==> config.mk <==
export PLATFORM = asap7
export DESIGN_NAME = graycounter_32_rdside
export DESIGN_NICKNAME = d
export VERILOG_FILES = /design/src/rtl/pcs_gray_pkg.sv /design/src/rtl/pcs_sync_vec.sv /design/src/rtl/graycounter_32_rdside.sv
export SDC_FILE = /design/constraint.sdc
export NUM_CORES = 1
export LEC_CHECK = 0
export ABC_CLOCK_PERIOD_IN_PS = 285
export BUFFER_PORTS_ARGS = -buffer_cell BUFx2_ASAP7_75t_R
export CAP_MARGIN = 30
export CORE_AREA = 1.5 1.5 8.7 8.9
export CORNER = BC
export CTS_BUF_LIST = BUFx16f_ASAP7_75t_R
export CTS_CLUSTER_SIZE = 30
export DETAILED_ROUTE_END_ITERATION = 12
export DIE_AREA = 0 0 10.2 10.4
export PLACE_DENSITY = 0.67
export SYNTH_ARGS = -nofsm -noshare
export SYNTH_HDL_FRONTEND = slang
export SYNTH_HIERARCHICAL = 1
export SYNTH_MINIMUM_KEEP_SIZE = 0
export SYNTH_SLANG_ARGS = --single-unit
==> constraint.sdc <==
# times in ps, capacitances in fF
create_clock -name clk -period 285 [get_ports clk]
set_clock_uncertainty 10 [all_clocks]
set_input_delay 57 -clock clk [delete_from_list [all_inputs] [get_ports clk]]
set_output_delay 57 -clock clk [all_outputs]
set_load 5 [all_outputs]
==> src/rtl/pcs_gray_pkg.sv <==
// Gray-pointer helpers shared by the read- and write-side FIFO pointer logic.
package pcs_gray_pkg;

  localparam int unsigned PTR_W_DEF       = 5;
  localparam int unsigned SYNC_STAGES_DEF = 2;

  typedef logic [PTR_W_DEF-1:0] ptr_t;

  function automatic ptr_t bin2gray(input ptr_t b);
    return b ^ (b >> 1);
  endfunction

  // MSB passes through; each lower bit is the XOR of all Gray bits above and including it.
  function automatic ptr_t gray2bin(input ptr_t g);
    ptr_t b;
    b[PTR_W_DEF-1] = g[PTR_W_DEF-1];
    for (int i = int'(PTR_W_DEF) - 2; i >= 0; i--) begin
      b[i] = b[i+1] ^ g[i];
    end
    return b;
  endfunction

endpackage

==> src/rtl/pcs_sync_vec.sv <==
// Multi-stage flop chain for a Gray-coded vector crossing into this clock domain.
module pcs_sync_vec #(
  parameter int unsigned WIDTH  = 5,
  parameter int unsigned STAGES = 2
) (
  input  logic             clk,
  input  logic             reset,
  input  logic [WIDTH-1:0] i_d,
  output logic [WIDTH-1:0] o_q
);

  logic [WIDTH-1:0] r_stage [STAGES];

  // Shift the incoming vector through the synchronizer stages.
  always_ff @(posedge clk or posedge reset) begin
    if (reset) begin
      for (int i = 0; i < int'(STAGES); i++) begin
        r_stage[i] <= '0;
      end
    end else begin
      r_stage[0] <= i_d;
      for (int i = 1; i < int'(STAGES); i++) begin
        r_stage[i] <= r_stage[i-1];
      end
    end
  end

  assign o_q = r_stage[STAGES-1];

endmodule

==> src/rtl/graycounter_32_rdside.sv <==
// Read-side pointer of the 16-entry Gray-pointer async FIFO: syncs and decodes the write
// pointer, derives level/empty, advances the read pointer and returns it Gray-coded.
module graycounter_32_rdside
  import pcs_gray_pkg::*;
#(
  parameter int unsigned PTR_W       = PTR_W_DEF,
  parameter int unsigned SYNC_STAGES = SYNC_STAGES_DEF
) (
  input  logic             clk,
  input  logic             reset,
  input  logic [PTR_W-1:0] wr_gray,
  input  logic             rd_en,
  output logic             rd_ack,
  output logic [PTR_W-2:0] rd_addr,
  output logic [PTR_W-1:0] rd_gray,
  output logic             empty,
  output logic [PTR_W-1:0] level,
  output logic             underflow,
  output logic             gray_err,
  output logic             level_err
);

  localparam int unsigned Depth = 2 ** (PTR_W - 1);

  logic [PTR_W-1:0] w_wr_gray_sync;
  logic [PTR_W-1:0] r_wr_bin;
  logic [PTR_W-1:0] r_rd_bin;
  logic [PTR_W-1:0] r_rd_gray;
  logic [PTR_W-1:0] w_rd_bin_nxt;
  logic [PTR_W-1:0] w_level;
  logic [PTR_W-1:0] w_gray_diff;
  logic             w_empty;
  logic             w_ack;
  logic             w_gray_multi;
  logic             w_level_over;
  logic             r_gray_err;
  logic             r_level_err;

  pcs_sync_vec #(
    .WIDTH  (PTR_W),
    .STAGES (SYNC_STAGES)
  ) u_sync (
    .clk   (clk),
    .reset (reset),
    .i_d   (wr_gray),
    .o_q   (w_wr_gray_sync)
  );

  // Modulo subtraction keeps level correct when either pointer wraps.
  assign w_level      = r_wr_bin - r_rd_bin;
  assign w_empty      = (w_level == '0);
  assign w_ack        = rd_en & ~w_empty;
  assign w_rd_bin_nxt = r_rd_bin + PTR_W'(1);

  // r_wr_bin holds the decode of the previous sync output, so re-encoding it gives the
  // last-stage value from one cycle ago. x & (x-1) != 0 means more than one bit changed.
  assign w_gray_diff  = w_wr_gray_sync ^ bin2gray(r_wr_bin);
  assign w_gray_multi = (w_gray_diff & (w_gray_diff - PTR_W'(1))) != '0;
  assign w_level_over = w_level > PTR_W'(Depth);

  // Register the binary decode of the synchronized write pointer.
  always_ff @(posedge clk or posedge reset) begin
    if (reset) begin
      r_wr_bin <= '0;
    end else begin
      r_wr_bin <= gray2bin(w_wr_gray_sync);
    end
  end

  // Advance the read pointer and its Gray copy together on each accepted pop.
  always_ff @(posedge clk or posedge reset) begin
    if (reset) begin
      r_rd_bin  <= '0;
      r_rd_gray <= '0;
    end else if (w_ack) begin
      r_rd_bin  <= w_rd_bin_nxt;
      r_rd_gray <= bin2gray(w_rd_bin_nxt);
    end
  end

  // Sticky error flags; they report but never stall the datapath.
  always_ff @(posedge clk or posedge reset) begin
    if (reset) begin
      r_gray_err  <= 1'b0;
      r_level_err <= 1'b0;
    end else begin
      if (w_gray_multi) r_gray_err  <= 1'b1;
      if (w_level_over) r_level_err <= 1'b1;
    end
  end

  assign rd_ack    = w_ack;
  assign rd_addr   = r_rd_bin[PTR_W-2:0];
  assign rd_gray   = r_rd_gray;
  assign empty     = w_empty;
  assign level     = w_level;
  assign underflow = rd_en & w_empty;
  assign gray_err  = r_gray_err;
  assign level_err = r_level_err;

endmodule

# Word level (Yosys, flattened, before mapping)
# Index checks and enable logic that the tools add are counted.
# op_classes
bitwise,11
n_addsub,3
n_reduce_logical,2
magnitude_cmp,1
# ops
operator,n
5-bit by 4-bit bitwise XOR with 5-bit output,2
"5-bit by 1-bit adder with 5-bit output, second input constant",1
5-bit bitwise AND,1
"5-bit > comparator, second input constant",1
5-bit zero test,1
5-bit nonzero test,1
"5-bit by 1-bit subtractor with 5-bit output, second input constant",1
5-bit subtractor,1
5-bit bitwise XOR,1
1-bit bitwise XOR,4
1-bit bitwise AND,2
1-bit inverter,1
# word_totals
reg_bits,27
input_bits,8
output_inout_bits,19

# Longest topological paths before layout
# depth
depth_word,5
ltp_mapped,12
ltp_nobuf,10

# Hierarchy
# Netlist, hierarchy kept.
# modules_own_cells
mod,cells_each,area_per_inst_um2,n_inst,seq_area_each_um2
graycounter_32_rdside,115,16.723,1,6.065
pcs_sync_vec,27,5.001,1,3.791

# Least setup slack after synthesis
# No wires, ideal clock.
# synth_path
kind,register to output
startpoint,reg r_rd_bin[1]
endpoint,out rd_ack
required_ps,218.0
stages_incl_launch_ff,11
arrival_ps,246.3
slack_ps,-28.3
path_cell_list,DFFASRHQNx1 -> BUFx6f -> INVx1 -> FAx1 -> XNOR2x1 -> XNOR2x2 -> NOR3x1 -> OA21x2 -> AO21x2 -> BUFx6f -> INVx2
# synth_via
elab_chain_cells,4
# synth_lines
element,line,rtl
start: declaration,graycounter_32_rdside.sv:27,logic [PTR_W-1:0] r_rd_bin;
start signal: assignment,graycounter_32_rdside.sv:76,r_rd_bin <= w_rd_bin_nxt;
5-bit subtractor,graycounter_32_rdside.sv:50,assign w_level = r_wr_bin - r_rd_bin;
net level[2],graycounter_32_rdside.sv:17,"output logic [PTR_W-1:0] level,"
5-bit zero test,graycounter_32_rdside.sv:51,assign w_empty = (w_level == '0);
1-bit inverter,graycounter_32_rdside.sv:52,assign w_ack = rd_en & ~w_empty;
1-bit bitwise AND,graycounter_32_rdside.sv:52,
end: declaration,graycounter_32_rdside.sv:13,"output logic rd_ack,"
# The timed path passes the listed nets, and every way through them passes these cells.

# Worst setup path after layout
# layout_path
startpoint,reg r_rd_bin[0]
endpoint,out rd_ack
# layout_via
elab_chain_cells,4
# layout_lines
element,line
5-bit subtractor,graycounter_32_rdside.sv:50
5-bit zero test,graycounter_32_rdside.sv:51
1-bit inverter,graycounter_32_rdside.sv:52
1-bit bitwise AND,graycounter_32_rdside.sv:52
# Every way passes these cells.

==> results.yml <==
critical_path:
  crit_path_max_fanout: 4
  crit_path_end_kind: "primary output"
  critPathSlowestCell: "DFFASRHQNx1"
  path_buf_inv: 3
  cp_common_cell: "INVx6"
  cp_cell_sequence: "INVx6 > AND2x4 > FAx1 > XNOR2x1 > XNOR2x2 > NOR3x1 > OA21x2 > AO21x2 > INVx6 > BUFx6f"
  critPathMaxStageDelay_ps: 54
  worstPathRequired_ps: 218
  cp_data_arrival_time_ps: 253
  worstSetupPathType: "reg -> out"
  cp-start-kind: "flip-flop"
  critPathTopFamily: "flip-flops"
synthesis:
  yosys_warnings: 33
  ys_types: 29
  synthTopCellsByCount: "DFFASRHQNx1 (26), INVx1 (16), INVx3 (12), XNOR2x2 (11), OA21x2 (9)"
  synth_top_area_share_pct: 45.4
  synthTopCellsByArea: "DFFASRHQNx1 (45%), XNOR2x2 (8.1%), XOR2x2 (5.9%)"
  syn_inst: 142
  ys_ff_latch: 26
  avgSynthCellArea_um2: 0.153
  yosysSeqAreaShare_pct: 45.4
  synth_ff_type: "DFFASRHQNx1"
  synthArstFlopShare_pct: 100
  yosys.area.top_type: "DFFASRHQNx1"
  synth_area_um2: 21.7
  synth.most_common_cell: "DFFASRHQNx1"
placement:
  place.gp.congestion: 0.520
  dp_hpwl_um: 285
  preCtsSetupSlack_ps: -13.2
  portBuffers: 26
  place_area_um2: 26.3
global_route:
  gr-total-overflow: 0
  grt_max_degree: 17
  first_global_vias: 1344
  grt_usage_pct: 4.43
  grt_pass1_wl_um: 606
power_and_ir_drop:
  power.density_mw_per_mm2: 33000
  p_leak_nw: 15.9
  max-vdd-ir-drop_mv: 6.87
  design_power_total_uw: 946
route:
  routedWlPerCell_um: 1.40
  routed_via_density: 5.21
  wl_m4_um: 25
  ant_nets: 0
  remaining_drc_errors: 0
  wl_m2_um: 140
  drt_iter0_markers: 25
  drt_pre_antenna_iters: 2
  dr_wl_m3_um: 184
  routed_wirelength_um: 359
  vias: 1335
job:
  maxCapViolCount: 0
timing:
  setup_viol: 13
  hold_viol: 0
  holdWs_ps: 16.1
  period_needed_ps: 320
  tightest_slew_ps: 98.3
  slew_viol_final: 0
  fin_ws_ps: -35.4
  relSlewSlack_pct: 69.3
  rsz0062_at_grt: "true"
  period_share_pct: 112
  max_freq_mhz: 3120
run_status:
  status: "finished with violations"
  violations: "negative setup slack"
die:
  start_util_pct: 43.1
  rows: 26
  coreArea_um2: 50.4
  die_w_um: 10.2
  die-area_um2: 106
  io_pins: 27
  fp.dieH_um: 10.4
cts:
  h-tree-depth: 1
  clockBufferDepth: 2
  cts_tree: "done"
  holdBufCountCts: 0
  cts_sinks: 26
  numCtsBuffers: 3
  ctsRootBufferMaster: "BUFx16f"
  clk_latency_ps: 29
  cts.clk_slew.worst_paths_ps: 10
final_layout:
  drive_above_1_share_pct: 52.5
  utilization_pct: 56.8
  syn2layout_area_growth_pct: 31.8
  diodes: 0
  fin_nets: 214
  stdcell_area_um2: 28.6
hold_path:
  min_path_type: "in -> reg"
-- cells by family (layout without fill, tap and decap cells) --
logic type	Yosys count	after routing	share of synthesized area, %
AOI/OAI and AO/OA	23	23	12.1
xor gates and xnor gates	21	21	15.6
adders and majority gates	4	4	2.75
buffers and inverters	41	79	13.3
DFF	26	26	45.4
other	2	26	0.403
and+or+nand+nor	25	25	10.5
-- registers in the layout, summed over array words and instances, names as in the netlist --
name,cells
r_rd_bin,4
u_sync/o_q,5
level_err,1
gray_err,1
u_sync/r_stage,5
r_wr_bin,5
rd_gray,5
-- cell type report --
type | instances | area (um^2)
clock buffers | 3 | 0.962
clock inverters | 1 | 0.0729
fillers | 253 | 21.8
inverters | 31 | 1.91
multi-input cells | 73 | 9.07
flip-flops and latches | 26 | 9.86
well taps | 52 | 1.52
tie cells | 26 | 1.14
repair buffers | 44 | 4.11
-- power by group --
group	internal (mW)	total (mW)	switching, mW
Combinational	0.302	0.600	0.298
Sequential	0.170	0.198	0.0284
Clock	0.0980	0.149	0.0508
-- per-layer routing --
metal | global-route usage [%] | vias up | part of all wire, %
M1 | - | 522 | -
M2 | 9.40 | 747 | 39
M3 | 9.09 | 54 | 51
M4 | 1.72 | 12 | 7.0
M5 | 1.39 | 0 | 2.5
M6 | 0 | 0 | 0
M7 | 0 | - | 0
-- through the flow --
step / cells / setup TNS, ps
2_1_floorplan: 166 / -34.2
3_3_place_gp: 245 / -15.8
3_5_place_dp: 245 / -37.9
4_1_cts: 255 / -209
5_1_grt: 256 / -323
6_report: 256 / -239
-- worst paths after layout --
| path | from | end | slack (ps) | cells after the start |
|---|---|---|---|---|
| min in group asynchronous | reset | u_sync/r_stage[6] | 20 | 2 |
| hold reg to reg | u_sync/r_stage[8] | u_sync/o_q[3] | 25 | 1 |
| setup / recovery | r_rd_bin[0] | rd_ack | -35 | 10 |
| max in group asynchronous | reset | level_err | 203 | 2 |
| setup reg to reg | r_rd_bin[0] | r_rd_bin[2] | -27 | 13 |
| hold / removal | wr_gray[4] | u_sync/r_stage[9] | 16 | 1 |
-- cell usage in the layout (no fill, tap or decap), types with 3 or more instances in the layout --
cell	count
MAJx2	3
INVx1	14
BUFx2	22
BUFx16f	3
AO21x1	5
AND3x1	8
NOR2x1	3
XNOR2x2	11
INVx3	14
AND2x2	3
BUFx6f	10
OR3x1	5
DFFASRHQNx1	26
OA21x2	9
BUFx3	12
TIEHIx1	26
XOR2x2	8
-- timing repair --
| action | 4_1_cts | 5_1_grt |
|---|---|---|
| cloned | 1 | 0 |
| gates resized for setup | 20 | 5 |
| pin swaps | 13 | 6 |
| endpoints found under the hold margin | 0 | 0 |
| setup endpoints to repair | 10 | 13 |
| setup buffers | 5 | 3 |
(Power assumes the default switching activity.)
